File: src/rtl/alu_shift_pkg.sv
// Shared definitions for the multi-cycle right shifter.
// Provides the FSM state type, the mode encodings and the width constants.
// It also provides the rem MSB helper, which the SHR_EARLY_EXIT_EN build uses.
package alu_shift_pkg;

  typedef enum logic [1:0] {
    IDLE  = 2'd0,
    SHIFT = 2'd1,
    DONE  = 2'd2
  } shr_state_t;

  localparam logic MODE_SRL = 1'b0;
  localparam logic MODE_SRA = 1'b1;
  localparam int   XLEN     = 32;
  localparam int   SHW      = 5;

  // Index of the highest set bit of a shift amount.
  // The result is 0 for an all-zero input.
  function automatic logic [2:0] msb_idx(input logic [SHW-1:0] v);
    logic [2:0] idx;
    idx = '0;
    for (int i = 0; i < SHW; i++) begin
      if (v[i]) idx = 3'(i);
    end
    return idx;
  endfunction

endpackage

File: src/rtl/shift_right32_seq_shr_step.sv
// shr_step: combinational conditional right shift by 2^k.
// The vacated MSBs are filled with 'fill'. When en is low, d passes through unchanged.
module shr_step
  import alu_shift_pkg::*;
(
  input  logic [XLEN-1:0] d,
  input  logic [2:0]      k,
  input  logic            en,
  input  logic            fill,
  output logic [XLEN-1:0] q
);

  logic [5:0]        amt;
  logic [2*XLEN-1:0] ext;
  logic [XLEN-1:0]   shifted;

  // Prepend a word of fill bits, shift the whole thing, and keep the low word.
  assign amt     = 6'(1) << k;
  assign ext     = {{XLEN{fill}}, d};
  assign shifted = XLEN'(ext >> amt);

  for (genvar gi = 0; gi < XLEN; gi++) begin : g_bit
    assign q[gi] = en ? shifted[gi] : d[gi];
  end

endmodule

File: src/rtl/shift_right32_seq.sv
// shift_right32_seq: multi-cycle 32-bit SRL/SRA.
// Each clock retires one power-of-two step. Operands arrive and results
// leave over valid/ready handshakes.
// Optional build macro: SHR_EARLY_EXIT_EN. When it is defined, the shifter
// visits only the set bits of the shift amount. Otherwise it always runs
// five steps, k = 4 down to 0.
module shift_right32_seq
  import alu_shift_pkg::*;
(
  input  logic            clk,
  input  logic            rst,
  input  logic            in_valid,
  output logic            in_ready,
  input  logic [XLEN-1:0] inp,
  input  logic [SHW-1:0]  shamt,
  input  logic            mode,
  output logic            out_valid,
  input  logic            out_ready,
  output logic [XLEN-1:0] res,
  output logic            busy
);

  shr_state_t      state_q, state_d;
  logic [XLEN-1:0] acc_q, acc_d;
  logic [SHW-1:0]  rem_q, rem_d;
  logic            fill_q, fill_d;
  logic [2:0]      step_k;
  logic            step_en;
  logic [XLEN-1:0] step_q;

`ifdef SHR_EARLY_EXIT_EN
  // Step by the highest remaining set bit of rem.
  assign step_k  = msb_idx(rem_q);
  assign step_en = (state_q == SHIFT);
`else
  logic [2:0] k_q, k_d;
  // Walk k from 4 down to 0, shifting only where rem has a 1.
  assign step_k  = k_q;
  assign step_en = (state_q == SHIFT) && rem_q[k_q];
`endif

  shr_step u_step (
    .d    (acc_q),
    .k    (step_k),
    .en   (step_en),
    .fill (fill_q),
    .q    (step_q)
  );

  assign in_ready  = (state_q == IDLE) && !rst;
  assign out_valid = (state_q == DONE);
  assign busy      = (state_q == SHIFT) || (state_q == DONE);
  assign res       = acc_q;

  // Next-state logic: accept in IDLE, shift in SHIFT, hold the result in DONE.
  always_comb begin
    state_d = state_q;
    acc_d   = acc_q;
    rem_d   = rem_q;
    fill_d  = fill_q;
`ifndef SHR_EARLY_EXIT_EN
    k_d     = k_q;
`endif
    case (state_q)
      IDLE: begin
        if (in_valid && in_ready) begin
          acc_d  = inp;
          rem_d  = shamt;
          fill_d = (mode == MODE_SRA) && inp[XLEN-1];
`ifdef SHR_EARLY_EXIT_EN
          state_d = (shamt == '0) ? DONE : SHIFT;
`else
          k_d     = 3'd4;
          state_d = SHIFT;
`endif
        end
      end
      SHIFT: begin
        acc_d = step_q;
`ifdef SHR_EARLY_EXIT_EN
        rem_d = rem_q & ~(SHW'(1) << step_k);
        if (rem_d == '0) state_d = DONE;
`else
        k_d = k_q - 3'd1;
        if (k_q == 3'd0) state_d = DONE;
`endif
      end
      DONE: begin
        if (out_ready) state_d = IDLE;
      end
      default: state_d = IDLE;
    endcase
  end

  // State register. Reset discards any in-flight operation.
  always_ff @(posedge clk) begin
    if (rst) begin
      state_q <= IDLE;
      acc_q   <= '0;
      rem_q   <= '0;
      fill_q  <= 1'b0;
`ifndef SHR_EARLY_EXIT_EN
      k_q     <= 3'd0;
`endif
    end else begin
      state_q <= state_d;
      acc_q   <= acc_d;
      rem_q   <= rem_d;
      fill_q  <= fill_d;
`ifndef SHR_EARLY_EXIT_EN
      k_q     <= k_d;
`endif
    end
  end

endmodule
File: config.mk
export PLATFORM = asap7
export DESIGN_NAME = shift_right32_seq
export DESIGN_NICKNAME = d
export VERILOG_FILES = /design/src/rtl/alu_shift_pkg.sv /design/src/rtl/shift_right32_seq_shr_step.sv /design/src/rtl/shift_right32_seq.sv
export SDC_FILE = /design/constraint.sdc
export NUM_CORES = 1
export LEC_CHECK = 0
export BUFFER_PORTS_ARGS = -buffer_cell BUFx2_ASAP7_75t_R
export CORE_ASPECT_RATIO = 0.7
export CORE_MARGIN = 2.5
export CORE_UTILIZATION = 50
export CORNER = TC
export CTS_BUF_LIST = BUFx8_ASAP7_75t_R
export DETAILED_ROUTE_END_ITERATION = 7
export PLACE_DENSITY = 0.69
export SETUP_SLACK_MARGIN = 50.0
export SLEW_MARGIN = 15
export SYNTH_ARGS = -nofsm -noshare
export SYNTH_HDL_FRONTEND = slang
export SYNTH_SLANG_ARGS = --single-unit
File: constraint.sdc
# times in ps, capacitances in fF
create_clock -name clk -period 700 [get_ports clk]
set_input_delay 140 -clock clk [delete_from_list [all_inputs] [get_ports clk]]
set_output_delay 140 -clock clk [all_outputs]
set_load 1 [all_outputs]
File: asap7_excerpts/config.mk
# Excerpt of asap7/config.mk
# A value set with ?= is a default, which the design's own settings replace.
export DONT_USE_CELLS          = *x1p*_ASAP7* *xp*_ASAP7*
export DONT_USE_CELLS          += SDF* ICG*
export MIN_ROUTING_LAYER       ?= M2
export MIN_CLK_ROUTING_LAYER   ?= M4
export MAX_ROUTING_LAYER       ?= M7
File: asap7_excerpts/tech.lef
# Excerpt of asap7/lef/asap7_tech_1x_201209.lef
LAYER M1
  TYPE ROUTING ;
  DIRECTION VERTICAL ;
  PITCH 0.036 ;
  WIDTH 0.018 ;
END M1
LAYER M2
  TYPE ROUTING ;
  DIRECTION HORIZONTAL ;
  WIDTH 0.018 ;
  PITCH 0.045 0.036 ;
END M2
LAYER M3
  TYPE ROUTING ;
  DIRECTION VERTICAL ;
  PITCH 0.036 ;
  WIDTH 0.018 ;
END M3
LAYER M4
  TYPE ROUTING ;
  DIRECTION HORIZONTAL ;
  PITCH 0.048 ;
  WIDTH 0.024 ;
END M4
LAYER M5
  TYPE ROUTING ;
  DIRECTION VERTICAL ;
  PITCH 0.048 ;
  WIDTH 0.024 ;
END M5
LAYER M6
  TYPE ROUTING ;
  DIRECTION HORIZONTAL ;
  PITCH 0.064 ;
  WIDTH 0.032 ;
END M6
LAYER M7
  TYPE ROUTING ;
  DIRECTION VERTICAL ;
  PITCH 0.064 ;
  WIDTH 0.032 ;
  TYPE ROUTING ;
  DIRECTION VERTICAL ;
END M7
# Excerpt of asap7/lef/asap7sc7p5t_28_R_1x_220121a.lef
SITE asap7sc7p5t
  CLASS CORE ;
  SIZE 0.054 BY 0.270 ;
END asap7sc7p5t
File: asap7_excerpts/setRC.tcl
# Excerpt of asap7/setRC.tcl
# kohm/um and fF/um, for estimates until the routed wires are extracted.
set_layer_rc -layer M2 -resistance 4.62311E-02 -capacitance 1.84542E-01
set_layer_rc -layer M3 -resistance 3.63251E-02 -capacitance 1.53955E-01
set_layer_rc -layer M4 -resistance 2.03083E-02 -capacitance 1.89434E-01
set_layer_rc -layer M5 -resistance 1.93005E-02 -capacitance 1.71593E-01
set_layer_rc -layer M6 -resistance 1.18619E-02 -capacitance 1.76146E-01
set_layer_rc -layer M7 -resistance 1.25311E-02 -capacitance 1.47030E-01
set_wire_rc -signal -resistance 3.23151E-02 -capacitance 1.73323E-01
set_wire_rc -clock -resistance 5.13971E-02 -capacitance 1.44549E-01
File: asap7_excerpts/cells.lib
/* An excerpt, not the whole library; the values are those that the flow read. Cells: for some kinds
   of gate, the type with the most instances after synthesis (run 1). Some cells of the worst setup
   path after layout (run 1) are included. Some of that path's arcs have their delay table, with
   only the index points near the path's slews and loads. Where several tables fit an arc's edges,
   the slowest sets its delay; tables that set no delay on this path are left out. The other tables
   are samples, cut to their first index points. Units and nominal conditions, the same in each
   file, are given once. Other cells, attributes and tables are omitted. */
/* asap7/lib/NLDM/asap7sc7p5t_AO_RVT_TT_nldm_211120.lib.gz */
library (asap7sc7p5t_AO_RVT_TT_nldm_211120) {
  delay_model : table_lookup;
  capacitive_load_unit (1,ff);
  leakage_power_unit : "1pW";
  time_unit : "1ps";
  voltage_unit : "1V";
  nom_temperature : 25;
  nom_voltage : 0.7;
  operating_conditions (PVT_0P7V_25C) {
    process : 1;
    temperature : 25;
    voltage : 0.7;
  }
  lu_table_template (delay_template_7x7_x1) {
    variable_1 : input_net_transition;
    variable_2 : total_output_net_capacitance;
  }
  power_lut_template (power_template_7x7_x1) {
    variable_1 : input_transition_time;
    variable_2 : total_output_net_capacitance;
  }
  cell (AO21x1_ASAP7_75t_R) {
    area : 0.08748;
    leakage_power () {
      value : 121.333;
    }
    pin (Y) {
      direction : output;
      function : "(A1 * A2) + (B)";
      timing () {
        related_pin : "B";
        timing_sense : positive_unate;
        timing_type : combinational;
        when : "(!A1 * A2)";
        cell_rise (delay_template_7x7_x1) {
          index_1 ("40, 80, 160");
          index_2 ("0.72, 1.44");
          values ( \
            "22.6296, 25.7789", \
            "28.2606, 31.4882", \
            "35.554, 38.9825" \
          );
        }
      }
      internal_power () {
        related_pin : "B";
        when : "(!A1 * !A2)";
        rise_power (power_template_7x7_x1) {
          index_1 ("5, 10, 20");
          index_2 ("0.72, 1.44");
          values ( \
            "0.101072, 0.105126", \
            "0.096912, 0.100737", \
            "0.092836, 0.0960597" \
          );
        }
      }
    }
    pin (A1) {
      direction : input;
      capacitance : 0.556025;
    }
    pin (A2) {
      direction : input;
      capacitance : 0.57002;
    }
    pin (B) {
      direction : input;
      capacitance : 0.570737;
    }
  }
}
/* asap7/lib/NLDM/asap7sc7p5t_INVBUF_RVT_TT_nldm_220122.lib.gz */
library (asap7sc7p5t_INVBUF_RVT_TT_nldm_211120) {
  lu_table_template (delay_template_7x7_x1) {
    variable_1 : input_net_transition;
    variable_2 : total_output_net_capacitance;
  }
  cell (BUFx3_ASAP7_75t_R) {
    area : 0.08748;
    pin (Y) {
      direction : output;
      function : "A";
      timing () {
        related_pin : "A";
        timing_sense : positive_unate;
        timing_type : combinational;
        cell_rise (delay_template_7x7_x1) {
          index_1 ("160, 320");
          index_2 ("11.52, 23.04");
          values ( \
            "57.2867, 72.6131", \
            "70.2437, 85.4655" \
          );
        }
      }
    }
    pin (A) {
      direction : input;
      capacitance : 0.62959;
    }
  }
  cell (INVx1_ASAP7_75t_R) {
    area : 0.04374;
    leakage_power () {
      value : 51.1588;
    }
    pin (Y) {
      direction : output;
      function : "!A";
    }
    pin (A) {
      direction : input;
      capacitance : 0.619928;
    }
  }
}
/* asap7/lib/NLDM/asap7sc7p5t_OA_RVT_TT_nldm_211120.lib.gz */
library (asap7sc7p5t_OA_RVT_TT_nldm_211120) {
  lu_table_template (delay_template_7x7_x1) {
    variable_1 : input_net_transition;
    variable_2 : total_output_net_capacitance;
  }
  cell (OA21x2_ASAP7_75t_R) {
    area : 0.10206;
    pin (Y) {
      direction : output;
      function : "(A1 * B) + (A2 * B)";
      timing () {
        related_pin : "A2";
        timing_sense : positive_unate;
        timing_type : combinational;
        cell_rise (delay_template_7x7_x1) {
          index_1 ("10, 20");
          index_2 ("1.44, 2.88");
          values ( \
            "21.9589, 25.6327", \
            "25.0815, 28.7889" \
          );
        }
      }
    }
    pin (A1) {
      direction : input;
      capacitance : 0.554684;
    }
    pin (A2) {
      direction : input;
      capacitance : 0.584891;
    }
    pin (B) {
      direction : input;
      capacitance : 0.572654;
    }
  }
}
/* asap7/lib/NLDM/asap7sc7p5t_SEQ_RVT_TT_nldm_220123.lib */
library (asap7sc7p5t_SEQ_RVT_TT_nldm_220123) {
  lu_table_template (delay_template_7x7) {
    variable_1 : input_net_transition;
    variable_2 : total_output_net_capacitance;
  }
  cell (DFFHQNx2_ASAP7_75t_R) {
    area : 0.30618;
    pin (QN) {
      direction : output;
      function : "IQN";
      timing () {
        related_pin : "CLK";
        timing_sense : non_unate;
        timing_type : rising_edge;
        cell_fall (delay_template_7x7) {
          index_1 ("10, 20");
          index_2 ("23.04, 46.08");
          values ( \
            "109.908, 149.25", \
            "113.219, 152.559" \
          );
        }
      }
    }
    pin (CLK) {
      direction : input;
      capacitance : 0.474859;
    }
    pin (D) {
      direction : input;
      capacitance : 0.559029;
    }
    ff (IQN,IQNN) {
      clocked_on : "CLK";
      next_state : "!D";
    }
  }
}
/* asap7/lib/NLDM/asap7sc7p5t_SIMPLE_RVT_TT_nldm_211120.lib.gz */
library (asap7sc7p5t_SIMPLE_RVT_TT_nldm_211120) {
  lu_table_template (delay_template_7x7_x1) {
    variable_1 : input_net_transition;
    variable_2 : total_output_net_capacitance;
  }
  power_lut_template (power_template_7x7_x1) {
    variable_1 : input_transition_time;
    variable_2 : total_output_net_capacitance;
  }
  cell (AND2x4_ASAP7_75t_R) {
    area : 0.1458;
    pin (Y) {
      direction : output;
      function : "(A * B)";
      timing () {
        related_pin : "A";
        timing_sense : positive_unate;
        timing_type : combinational;
        cell_fall (delay_template_7x7_x1) {
          index_1 ("40, 80, 160");
          index_2 ("5.76, 11.52, 23.04");
          values ( \
            "34.5488, 39.899, 49.642", \
            "44.3947, 49.9435, 59.8441", \
            "58.378, 64.2611, 74.2872" \
          );
        }
      }
    }
    pin (A) {
      direction : input;
      capacitance : 1.02282;
    }
    pin (B) {
      direction : input;
      capacitance : 0.986417;
    }
  }
  cell (NAND2x1_ASAP7_75t_R) {
    area : 0.08748;
    leakage_power () {
      value : 91.2355;
    }
    pin (Y) {
      direction : output;
      function : "(!A) + (!B)";
      internal_power () {
        related_pin : "B";
        rise_power (power_template_7x7_x1) {
          index_1 ("5, 10, 20");
          index_2 ("0.72, 1.44");
          values ( \
            "0.193895, 0.201608", \
            "0.186267, 0.19231", \
            "0.178721, 0.183319" \
          );
        }
      }
    }
    pin (A) {
      direction : input;
      capacitance : 0.990183;
    }
    pin (B) {
      direction : input;
      capacitance : 0.990331;
    }
  }
}
---- Word level (Yosys, flattened, before mapping) ----
Index checks and enable logic that the tools add are counted.
word-level totals
  register bits after elaboration ......... 43
  input bits .............................. 42
  output and inout port bits .............. 35
  word-level logic and storage cells ...... 70
operators by class
  add/sub/neg operators ................... 1
  $lt $le $gt $ge ......................... 1
  equality and inequality tests ........... 6
  shifts and indexed selects .............. 2
  muxes and demuxes ....................... 42
  reductions and logical operators ........ 13
operators by type and width
  kind                 number
  $pmux 32 s2          1
  $shr 64x6->32        1
  $mux 1               33
  $mux 32              1
  $ne 2x1->1 const B   4
  $mux 2               3
  $pmux 2 s3           1
  $pmux 3 s2           1
  $reduce_and 3->1     2
  $shl 1x3->6 const A  1
  $logic_and 1x1->1    4
  $lt 3x4->1 const B   1
  $reduce_and 2->1     2
  $bmux 1 s3           1
  $logic_not 3->1      1
  $mux 3               1
  $sub 3x1->3 const B  1
  $eq 2x1->1 const B   1
  $eq 2x2->1 const B   1
  $logic_not 2->1      1
  $reduce_bool 2->1    1
  $logic_not 1->1      1
  $logic_or 1x1->1     1

---- Logic depth before layout (Yosys ltp) ----
Gate-level depths: netlist (run 1).
  depth in word-level cells ............... 5
  depth in mapped cells ................... 9
  gate-level depth less buffers ........... 6

---- Modules after synthesis ----
From an unflattened synthesis (run 1), not the netlist that was laid out.
unflattened totals
  cell total of the unflattened synthesis .. 629
  area, all modules ....................... 68.307 µm²
by module, submodules not included
  module             instances  cells an instance  area each (µm²)  sequential area each (µm²)
  shr_step           1          350                34.802           0.000
  shift_right32_seq  1          279                33.505           12.539

---- Worst setup path after synthesis (run 1) ----
Ideal clock, no wire load.
  path kind ............................... input-to-reg
  start point ............................. input port rst
  end point ............................... register acc_q[22] (netlist: res[22])
  library setup time ...................... 18.3 ps
  data arrival time ....................... 328.5 ps
  required time ........................... 681.7 ps
  setup slack ............................. 353.3 ps
  stages .................................. 7
  path buffers ............................ 1
  path through ............................ INVx1 > AO21x1 > AND2x2 > OA21x2 > BUFx2 > OA21x2 > OA21x2
between the ends
  longest elaborated chain between the ends .. 5
ends and longest elaborated chain
  element                     RTL line                  source
  start: declaration          shift_right32_seq.sv:11   input logic rst,
  $logic_not 1->1             shift_right32_seq.sv:50   assign in_ready = (state_q == IDLE) && !rst;
  $logic_and 1x1->1           shift_right32_seq.sv:50
  $logic_and 1x1->1           shift_right32_seq.sv:66   if (in_valid && in_ready) begin
  $ne 2x1->1 (no line)        -
  $reduce_and 3->1 (no line)  -
  end signal: assignment      shift_right32_seq.sv:99   acc_q <= '0;
  end signal: assignment      shift_right32_seq.sv:107  acc_q <= acc_d;
  end: declaration            shift_right32_seq.sv:24   logic [XLEN-1:0] acc_q, acc_d;
Parallel ways exist; a longest one is shown, timed or not.
A chain may end at the register's enable or synchronous reset.

---- Final worst setup path (run 1) ----
  start point ............................. register k_q[0]
  end point ............................... register acc_q[20] (netlist: res[20])
between the ends
  longest elaborated chain between the ends .. 5
  elaborated cells between the ends (all ways) .. 9
  those cells by class .................... eq/ne (1); shift (2); mux (4); reduce/logical (2)
ends and longest elaborated chain
  element                                                                RTL line                  source
  start: declaration                                                     shift_right32_seq.sv:36   logic [2:0] k_q, k_d;
  start signal: assignment                                               shift_right32_seq.sv:111  k_q <= k_d;
  parallel branches: the longest is 5 deep, another holds $shr 64x6->32  -
Parallel ways; which one is timed is not known. The select of a mux whose other input is x is not followed.

---- Cells and area after synthesis (run 1), for the excerpt's cell types ----
instances and area
  library cell                   number  total area (µm²)
  AO21x1                         59      5.161
  INVx1                          58      2.537
  NAND2x1                        51      4.461
  OA21x2                         43      4.389
  BUFx3                          5       0.437
  AND2x4                         3       0.437
  types not in the excerpt (31)  318     42.442
  total                          537     59.865

---- Cell delays on the worst setup path of the routed design (run 1) ----
Extracted parasitics: loads include the wires, and delays are computed at the effective capacitance, not at the whole load.
launch
  path kind ............................... reg-to-reg
  clock arrival at the launching flip-flop .. 49.3 ps
arcs
  library cell  pins     edges       input wire delay (ps)  slew at the input (ps)  fanout  load (fF)  arc delay (ps)
  DFFHQNx2      CLK->QN  rise->fall  0.0                    18.1                    41      35.54      127.3
  AND2x4        A->Y     fall->fall  4.6                    152.9                   10      9.09       60.0
  AND2x4        B->Y     fall->fall  0.7                    25.4                    5       3.77       26.2
  AO21x1        A2->Y    fall->fall  0.1                    15.7                    2       1.70       26.0
  OAI21x1       A2->Y    fall->rise  0.1                    17.7                    24      21.00      89.0
  BUFx3         A->Y     rise->rise  8.3                    198.9                   17      14.51      60.6
  AO21x1        B->Y     rise->rise  3.3                    55.0                    1       0.71       24.7
  OA21x2        A2->Y    rise->rise  0.1                    12.5                    1       0.67       20.8
end of the path
  data arrival time ....................... 501.1 ps
  required time ........................... 738.9 ps
  setup slack ............................. 237.8 ps

==> run summary, run 1 <==
Run status = finished, final reports clean
Nets@finish = 625
Area Growth Syn to Fin = 8.549%
Power share of the sequential group = 0.317
Proportion of netlist area held by the largest area contributor = 0.2094
Kind of end point of the critical path = flip-flop
Via count of the first global-routing pass = 4761
Final worst path period need = 462.2 ps
Required arrival time at the worst endpoint = 739 ps
Tcrit/Tclk final = 0.6604
Fin. max-slew vios = 0
Max layer used = M5
Cell count along the critical path = 7
Overall track demand over capacity in global routing = 0.08195
Global-route wire length before repair = 2.690 mm
Max Clock Skew = 3.134 ps
Warning count from the yosys run = 1
Min-delay worst type = flip-flop to flip-flop
Comb pwr share = 0.518
Detailed-route DRC error count = 0
Net count after synthesis = 579
Ys async rst share = 0
Die boundary width = 18.08 um
Slowest-stage cell, CP = DFFHQNx2
Biggest area consumer among synthesized cells = DFFHQNx1
Power per cell area = 5040 nW/um^2
Final hold viol count = 0
Standard cell core area = 116.0 um^2
Detailed-route wire length per cell = 2.748 um
Data arrival time at the worst-slack endpoint = 501 ps
Cell count after synthesis = 537
Flip-flop cell with the highest count after synthesis = DFFHQNx1
HPWL after detailed placement = 1.322 mm
CP top delay family = compound AO/OA/AOI/OAI gates
Number of cells on the worst hold path = 1
Maximum buffer depth of the clock tree = 2
# H-tree levels = 2
Final Core Density = 0.5604
Total of fill cells in the finished design = 689
Setup TNS after final layout = 0 ps
M3 Routed Length = 781 um
Antenna diode instance count = 0
Wire length the detailed router placed on M2 = 645 um
Hold-fix buffers at CTS = 0
Most common cell in the synthesized netlist = AO21x1
Vias per cell = 8.562
Synth top cells by count = AO21x1 (59), INVx1 (58), NAND2x1 (51)
Multi-input gate area = 40.59 um^2
Overflow left after global routing = 0
Part of the total power dissipated in the clock network = 0.165
Leakage power of the design = 57.71 nW
Total wirelength of the detailed-routed design = 1.786 mm
Sequence of cells on the critical path = AND2x4 > AND2x4 > AO21x1 > OAI21x1 > BUFx3 > AO21x1 > OA21x2
Row Count = 33
Number of CTS-inserted buffers = 5
Share of total power consumed by net switching = 0.4069
Number of distinct library cells after synthesis = 37
PnR worst setup slack = 237.8 ps
DR WL M4 = 296 um
Cell count of the worst reg-to-reg path = 7
Share of post-route cells with drive strength above 1 = 0.3973
Critical path type = flip-flop to flip-flop
Leading post-synthesis cells by cell area = DFFHQNx1 (21%), AO21x1 (8.6%), OA211x2 (8.6%)
# Post-CTS Setup Buffers = 0
Delay of the slowest critical-path stage = 127 ps
Buffers added on ports = 76
Fraction of the yosys area taken by sequential cells = 0.2094
Worst slack at placement = 230.0 ps
Effective utilization at floorplan = 0.5163
Clock-pin slew on the worst setup and hold paths = 18 ps
Insertion delay of the later-clocked pin in the worst-skew pair = 51 ps
Clock sinks = 43
Sum of buffers and inverters on the critical path = 1
Number of optimization iterations in the first detailed-route pass = 4
Highest net fanout along the worst path = 41
Total power draw = 0.3275 mW
TritonCTS clock tree = built
Fmax achieved = 2163 MHz
Post-synthesis sequential element count = 43
Gates resized, CTS repair = 0
Initial drt markers = 191
Number of max-cap violations = 0
Slew at the pin closest to its max-slew limit = 198.9 ps
Average cell area after synthesis = 0.1115 um^2
Unrepaired setup endpoints after global routing = false
Combined flip-flop and latch cell area = 12.57 um^2
Largest vdd supply drop = 1634 uV
Residual antenna-violating net count after detailed routing = 0
Final setup violating endpoints = 0
Die height = 14.16 um
Vias after detailed routing = 5565
Netlist area before placement = 59.87 um^2
Setup crit start kind = flip-flop
Pin count of the biggest net entering global routing = 42
RD Place Congestion = 0.5971
Worst slew margin relative to its limit = 0.3785
Die area = 255.9 um^2
Clock tree root buffer cell = BUFx8
Number of I/O pins = 77
Int Pwr = 0.1942 mW
Net switching power of the design = 0.1333 mW
## state kept, by name (all words and copies together), names as in the netlist
register and flops:
fill_q 1, k_q 3, res 32, state_q 2, rem_q 5
## worst reg2reg max path, stage delays in order (launching register included)
cell      delay (ps)
DFFHQNx2         127
AND2x4            65
AND2x4            27
AO21x1            26
OAI21x1           89
BUFx3             69
AO21x1            28
OA21x2            21
## final cells by class
type	instances	share of cell area
clock buffer	5	0.01346
clock inverter	3	0.002917
inverter	59	0.03994
multi-input combinational	390	0.6246
sequential	43	0.1934
tap	66	0.02962
timing repair buffer	84	0.09603
## placed cells by master, fill, tap and decap left out
cell / n
AO32x1: 13
NAND2x2: 3
OA31x2: 1
BUFx8: 5
AOI22x1: 2
DFFHQNx2: 2
AOI21x1: 10
BUFx2: 76
OAI22x1: 4
AO33x2: 4
AND2x2: 29
XOR2x2: 1
OR2x2: 5
DFFHQNx1: 41
INVx1: 59
INVx2: 1
BUFx3: 8
OA211x2: 44
AO21x1: 59
INVx3: 2
OA21x2: 43
OR5x1: 1
OR4x1: 5
NAND2x1: 51
AND4x1: 4
AND2x4: 3
AND3x1: 17
AO22x1: 2
OA33x2: 3
NOR2x1: 12
AOI211x1: 7
OA222x2: 1
AO221x1: 9
AOI221x1: 6
OR3x1: 38
OA22x2: 1
OAI21x1: 12
## worst paths after layout
path | end | startpoint | slack [ps]
max | res[20] | k_q[0] | 238
min reg2reg | state_q[0] | state_q[1] | 71
min | state_q[0] | state_q[1] | 71
max reg2reg | res[20] | k_q[0] | 238
## power groups by stage
stage	Sequential [mW]	Combinational [mW]	Clock, mW
final	0.104	0.170	0.0540
after global routing	0.105	0.177	0.0555
after CTS	0.104	0.168	0.0534
after detailed placement	0.106	0.168	0
after global placement	0.106	0.167	0
after floorplan	0.100	0.149	0
## per-layer routing
| metal | vias up | track usage |
|---|---|---|
| M5 | 0 | 0.01817 |
| M2 | 2955 | 0.1993 |
| M3 | 525 | 0.1474 |
| M1 | 2036 | - |
| M7 | - | 0 |
| M4 | 49 | 0.03377 |
| M6 | 0 | 0 |
## per-stage QoR
| step | instances | hold WS (ps) | cell area (um^2) |
|---|---|---|---|
| floorplan | 537 | 64.58 | 59.87 |
| global placement | 642 | 70.36 | 63.92 |
| detailed placement | 642 | 71.29 | 63.92 |
| CTS | 650 | 70.87 | 64.98 |
| global route | 650 | 74.34 | 64.98 |
| finish | 650 | 70.93 | 64.98 |
## cell families after synthesis
logic type / share of synthesized area
AOI/OAI and AO/OA: 0.4213
and+or+nand+nor: 0.2540
buffers and inverters: 0.1125
DFF: 0.2094
xor gates and xnor gates: 0.002679
Note: power is estimated with default switching activity, not from simulation.
==> run 2: changes to the inputs <==
--- a/config.mk
+++ b/config.mk
@@ -5,6 +5,7 @@
 export SDC_FILE = /design/constraint.sdc
 export NUM_CORES = 1
 export LEC_CHECK = 0
+export ABC_AREA = 1
 export BUFFER_PORTS_ARGS = -buffer_cell BUFx2_ASAP7_75t_R
 export CORE_ASPECT_RATIO = 0.7
 export CORE_MARGIN = 2.5
@@ -12,7 +13,7 @@
 export CORNER = TC
 export CTS_BUF_LIST = BUFx8_ASAP7_75t_R
 export DETAILED_ROUTE_END_ITERATION = 7
-export PLACE_DENSITY = 0.69
+export PLACE_DENSITY = 0.71
 export SETUP_SLACK_MARGIN = 50.0
 export SLEW_MARGIN = 15
 export SYNTH_ARGS = -nofsm -noshare
==> constraint.sdc (replaced) <==
# times in ps, capacitances in fF
create_clock -name clk -period 410 [get_ports clk]
set_input_delay 82 -clock clk [delete_from_list [all_inputs] [get_ports clk]]
set_output_delay 82 -clock clk [all_outputs]
set_load 1 [all_outputs]
==> run 2 against run 1 <==
Compared with the run above:
- worst setup slack got worse by 200 ps
- die area increased by 10%
- critical endpoint is now res[18]
- highest routed layer unchanged
- final area increased by 18%
- via count increased by 9.5%
- sequential power increased by 63%
- total power increased by 120%
- largest cell class unchanged
==> run summary, run 2 <==
Run status = finished, final reports clean
Overall track demand over capacity in global routing = 0.07882
Setup crit start kind = flip-flop
Die area = 282.5 um^2
Power per cell area = 9370 nW/um^2
Post-synthesis sequential element count = 43
Number of CTS-inserted buffers = 5
Fin. max-slew vios = 0
Largest vdd supply drop = 3293 uV
Flip-flop cell with the highest count after synthesis = DFFHQNx1
Nets@finish = 730
Cell count of the worst reg-to-reg path = 10
Synth top cells by count = OAI21x1 (115), AOI21x1 (109), AO21x1 (81)
Proportion of netlist area held by the largest area contributor = 0.1942
Detailed-route wire length per cell = 2.519 um
Register-to-register setup slack = 38 ps
Clock tree root buffer cell = BUFx8
Area Growth Syn to Fin = 11.23%
Die height = 14.83 um
Post-Layout Cell Count = 759
Average cell area after synthesis = 0.1102 um^2
Standard cell core area = 132.2 um^2
Most common cell type on the critical path = AOI21x1
Share of post-route cells with drive strength above 1 = 0.2975
Net switching power of the design = 0.3386 mW
Delay of the slowest critical-path stage = 73 ps
Fraction of the yosys area taken by sequential cells = 0.1815
Net count after synthesis = 669
CP top delay family = simple AND/OR/NAND/NOR gates
Vias after detailed routing = 6093
Setup TNS after final layout = 0 ps
Kind of end point of the critical path = flip-flop
Residual antenna-violating net count after detailed routing = 0
TritonCTS clock tree = built
Sequence of cells on the critical path = NAND2x2 > NOR2x1 > BUFx8 > NAND2x1 > AOI21x1 > OAI21x1 > AOI21x1 > OR3x1 > AO21x1 > AND2x2
Final hold viol count = 0
Hold slack final = 52.63 ps
Insertion delay of the later-clocked pin in the worst-skew pair = 50 ps
Unrepaired setup endpoints after global routing = false
Total power draw = 0.7198 mW
FF-to-FF Start = k_q[1]
Max Clock Skew = 2.911 ps
Power share of the sequential group = 0.235
Netlist area before placement = 69.07 um^2
Clock sinks = 43
Vias per cell = 8.028
HPWL after detailed placement = 1.522 mm
Number of optimization iterations in the first detailed-route pass = 3
Hold worst-path end = rem_q[3]
Number of cells on the worst hold path = 2
Critical path type = flip-flop to flip-flop
Final worst path period need = 372.2 ps
Cell count after synthesis = 627
Initial drt markers = 152
Sum of buffers and inverters on the critical path = 1
Part of the total power dissipated in the clock network = 0.141
Fmax achieved = 2687 MHz
Row Count = 35
Die boundary width = 19.05 um
Share of total power consumed by net switching = 0.4704
Total wirelength of the detailed-routed design = 1.912 mm
Number of max-cap violations = 0
Endpoint of the most critical register-to-register path = res[18]
Biggest area consumer among synthesized cells = OAI21x1
Start point of the worst hold path = shamt[3]
Leakage power of the design = 70.58 nW
Number of distinct library cells after synthesis = 29
Global-route wire length before repair = 2.909 mm
Post-placement cell count = 745
Maximum buffer depth of the clock tree = 2
Int Pwr = 0.3811 mW
Pin count of the biggest net entering global routing = 40
Clock-pin slew on the worst setup and hold paths = 19 ps
Slowest-stage cell, CP = DFFHQNx2
Cell count along the critical path = 10
Slew at the pin closest to its max-slew limit = 145.1 ps
Data arrival time at the worst-slack endpoint = 419 ps
Highest net fanout along the worst path = 39
Detailed-route DRC error count = 0
Leading post-synthesis cells by cell area = OAI21x1 (19%), AOI21x1 (18%), DFFHQNx1 (18%)
Via count of the first global-routing pass = 5417
Min-delay worst type = input port to flip-flop
Comb pwr share = 0.625
Warning count from the yosys run = 1
Tcrit/Tclk final = 0.9077
Overflow left after global routing = 0
Final setup violating endpoints = 0
Buffers added on ports = 76
Leading cell types in the layout, fill and taps excluded = OAI21x1 (115), AOI21x1 (109), AO21x1 (81)
Effective utilization at floorplan = 0.5226
Most common cell in the synthesized netlist = OAI21x1
RD Place Congestion = 0.5993
Required arrival time at the worst endpoint = 457 ps
Flip-flop count of the largest register, all copies and words added = 32
Antenna diode instance count = 0
Ys async rst share = 0
Most frequent standard cell in the layout excluding fill and tap cells = OAI21x1
Number of I/O pins = 77
# H-tree levels = 2
Worst slew margin relative to its limit = 0.5466
[run 2: changes by cell type after synthesis, sizes merged, moves of 6 or more]
cell / change
AOI21: +99
NAND2: -10
AO32: -12
OAI21: +103
OR3: -23
AO221: -9
AOI211: -6
OA211: -41
AO21: +22
[run 2: worst max path at each step]
stage	from	endpoint
detailed placement	k_q[0]	res[22]
floorplan	rst	res[3]
global route	k_q[1]	res[22]
CTS	k_q[2]	res[22]
global placement	k_q[0]	res[22]
finish	k_q[1]	res[18]
[run 2: power groups by stage]
stage / clock, mW / sequential (mW) / combinational [mW]
after detailed placement: 0 / 0.174 / 0.437
after floorplan: 0 / 0.170 / 0.377
after CTS: 0.101 / 0.169 / 0.440
after global placement: 0 / 0.174 / 0.434
after global routing: 0.104 / 0.170 / 0.469
final: 0.101 / 0.169 / 0.450
[run 2: repair_timing]
action	CTS	global route
pin swaps	0	3
resized for setup	2	11
setup buffers	2	4
hold buffers	0	0
endpoints found under the setup margin	4	27
[run 2: per-layer routing]
metal,part of all wire,global-route usage,up-vias,wire (um)
M6,0,0,0,0
M2,0.38,0.1883,3267,726
M5,0.040,0.02156,0,76
M7,0,0,-,0
M3,0.45,0.1441,471,854
M4,0.13,0.02917,66,254
M1,-,-,2289,-
[run 2: final cells by class]
class                   instances  area [um^2]
clock inverters                 2       0.1895
repair buffers                103        8.179
multi-input cells             476        50.02
inverters                      59        2.756
flip-flops and latches         43        12.58
clock buffers                   6        1.050
fillers                       725        55.35
well taps                      70        2.041
[run 2: logic make-up (layout without fill, tap and decap cells)]
kind of cell,count (synthesis),count (layout),synth area share
AO/OA/AOI/OAI,353,353,0.5556
buffers and inverters,108,170,0.09922
flip-flops,43,43,0.1815
AND/OR/NAND/NOR,123,123,0.1636
[run 2: through the flow]
step                      setup slack, ps  area (um^2)  utilization
after floorplan                     69.27        69.07            -
after global placement              52.30        74.59       0.5644
after detailed placement            46.39        74.59       0.5644
after CTS                           50.31        76.03       0.5753
after global routing                28.41        76.82       0.5812
final                               37.85        76.82       0.5812
==> run 3: changes to the inputs <==
--- a/config.mk
+++ b/config.mk
@@ -13,7 +13,7 @@
 export CORNER = TC
 export CTS_BUF_LIST = BUFx8_ASAP7_75t_R
 export DETAILED_ROUTE_END_ITERATION = 7
-export PLACE_DENSITY = 0.71
+export PLACE_DENSITY = 0.83
 export SETUP_SLACK_MARGIN = 50.0
 export SLEW_MARGIN = 15
 export SYNTH_ARGS = -nofsm -noshare
==> run 3 against run 2 <==
Compared with the run above:
- via count down 0.18%
- total power down 2.1%
- global-route usage down 0.063 points
- register-to-register slack better by 19 ps
- critical path type unchanged
- largest power group unchanged
==> run summary, run 3 (synthesized netlist as in run 2, its figures left out) <==
Final worst path period need = 352.7 ps
Leading cell types in the layout, fill and taps excluded = OAI21x1 (115), AOI21x1 (109), AO21x1 (81)
Power per cell area = 9257 nW/um^2
Share of post-route cells with drive strength above 1 = 0.2832
Number of cells on the worst hold path = 2
Unrepaired setup endpoints after global routing = false
Total power draw = 0.7044 mW
Largest vdd supply drop = 2609 uV
Setup crit start kind = flip-flop
Initial drt markers = 123
Most frequent standard cell in the layout excluding fill and tap cells = OAI21x1
Vias after detailed routing = 6082
Kind of end point of the critical path = flip-flop
Setup TNS after final layout = 0 ps
Cell count of the worst reg-to-reg path = 11
Number of I/O pins = 77
Global-route wire length before repair = 2.890 mm
Multi-input gate area = 49.79 um^2
Post-Layout Cell Count = 755
Pin count of the biggest net entering global routing = 33
Nets@finish = 726
Total of fill cells in the finished design = 685
Overflow left after global routing = 0
Combined flip-flop and latch cell area = 12.57 um^2
Finished Cell Area = 76.09 um^2
Required arrival time at the worst endpoint = 449 ps
Number of optimization iterations in the first detailed-route pass = 3
Overall track demand over capacity in global routing = 0.07819
Vias per cell = 8.056
Detailed-route DRC error count = 0
Data arrival time at the worst-slack endpoint = 391 ps
Flip-flop count of the largest register, all copies and words added = 32
Final Core Density = 0.5757
Standard cell core area = 132.2 um^2
M2 capacity usage during global routing = 0.1748
Min-delay worst type = input port to flip-flop
Global routing's busiest layer = M2
Die area = 282.5 um^2
Cell area after placement = 74.50 um^2
Max Clock Skew = 2.934 ps
Area Growth Syn to Fin = 10.18%
Sequence of cells on the critical path = INVx1 > AND3x1 > INVx1 > BUFx6f > AOI21x1 > OAI21x1 > AO21x1 > NAND2x1 > AND2x2 > OAI21x1 > AOI21x1
Via count of the first global-routing pass = 5416
Leakage power of the design = 69.41 nW
PnR worst setup slack = 57.30 ps
Fmax achieved = 2835 MHz
Final setup violating endpoints = 0
RD Place Congestion = 0.6001
Worst slew margin relative to its limit = 0.5125
Buffers added on ports = 76
Final hold viol count = 0
Delay of the slowest critical-path stage = 75 ps
Hold-fix buffers at CTS = 0
Total wirelength of the detailed-routed design = 1.863 mm
Hold slack final = 52.04 ps
Run status = finished, final reports clean
Insertion delay of the later-clocked pin in the worst-skew pair = 51 ps
Row Count = 35
Clock tree root buffer cell = BUFx8
GR Util M3 = 0.1481
Effective utilization at floorplan = 0.5226
Detailed-route wire length per cell = 2.468 um
Fin. max-slew vios = 0
Die boundary width = 19.05 um
Highest net fanout along the worst path = 30
Tcrit/Tclk final = 0.8602
Number of CTS-inserted buffers = 5
TritonCTS clock tree = built
HPWL after detailed placement = 1.482 mm
Maximum buffer depth of the clock tree = 2
Number of max-cap violations = 0
Slowest-stage cell, CP = DFFHQNx2
Post-placement cell count = 744
Die height = 14.83 um
Critical path type = flip-flop to flip-flop
Worst slack at placement = 38.13 ps
# H-tree levels = 2
Antenna diode instance count = 0
GR M4 Demand/Resource = 0.03520
Clock sinks = 43
Clock-pin slew on the worst setup and hold paths = 18 ps
Residual antenna-violating net count after detailed routing = 0
Slew at the pin closest to its max-slew limit = 156.0 ps
==> run 3: where the power goes <==
group	leakage (nW)	total, mW	internal (mW)	switching, mW
sequential	9.79	0.168	0.157	0.0115
combinational	58.2	0.443	0.169	0.273
clock	1.45	0.0934	0.0449	0.0485
==> run 3: repair_timing <==
action | in CTS | in global routing
setup buffers | 2 | 1
pin swaps | 0 | 1
resized for setup | 3 | 7
setup endpoints to repair | 27 | 31
gates cloned | 0 | 0
==> run 3: worst paths after layout <==
kind / startpoint / endpoint / slack [ps]
worst min-delay path: shamt[1] / rem_q[1] / 52
worst max-delay path: k_q[0] / res[0] / 57
worst min register to register: res[10] / res[10] / 67
worst max register to register: k_q[0] / res[0] / 57
==> run 3: routing by layer <==
metal	part of all wire	wire (um)
M5	0.041	76
M7	0	0
M4	0.16	298
M6	0	0
M3	0.46	857
M2	0.34	631
==> run 3: final cells by class <==
type / count / share of cell area
Clock inverter: 3 / 0.003066
Sequential cell: 43 / 0.1652
Timing Repair Buffer: 99 / 0.1033
Tap cell: 70 / 0.02683
Multi-Input combinational cell: 476 / 0.6543
Clock buffer: 5 / 0.01150
Inverter: 59 / 0.03583
==> run 3: critical path, delay by kind of cell (launching register included) <==
family / cells / cell delay [ps]
DFF: 1 / 75
buffers and inverters: 3 / 69
and+or+nand+nor: 3 / 73
AOI/OAI and AO/OA: 5 / 107
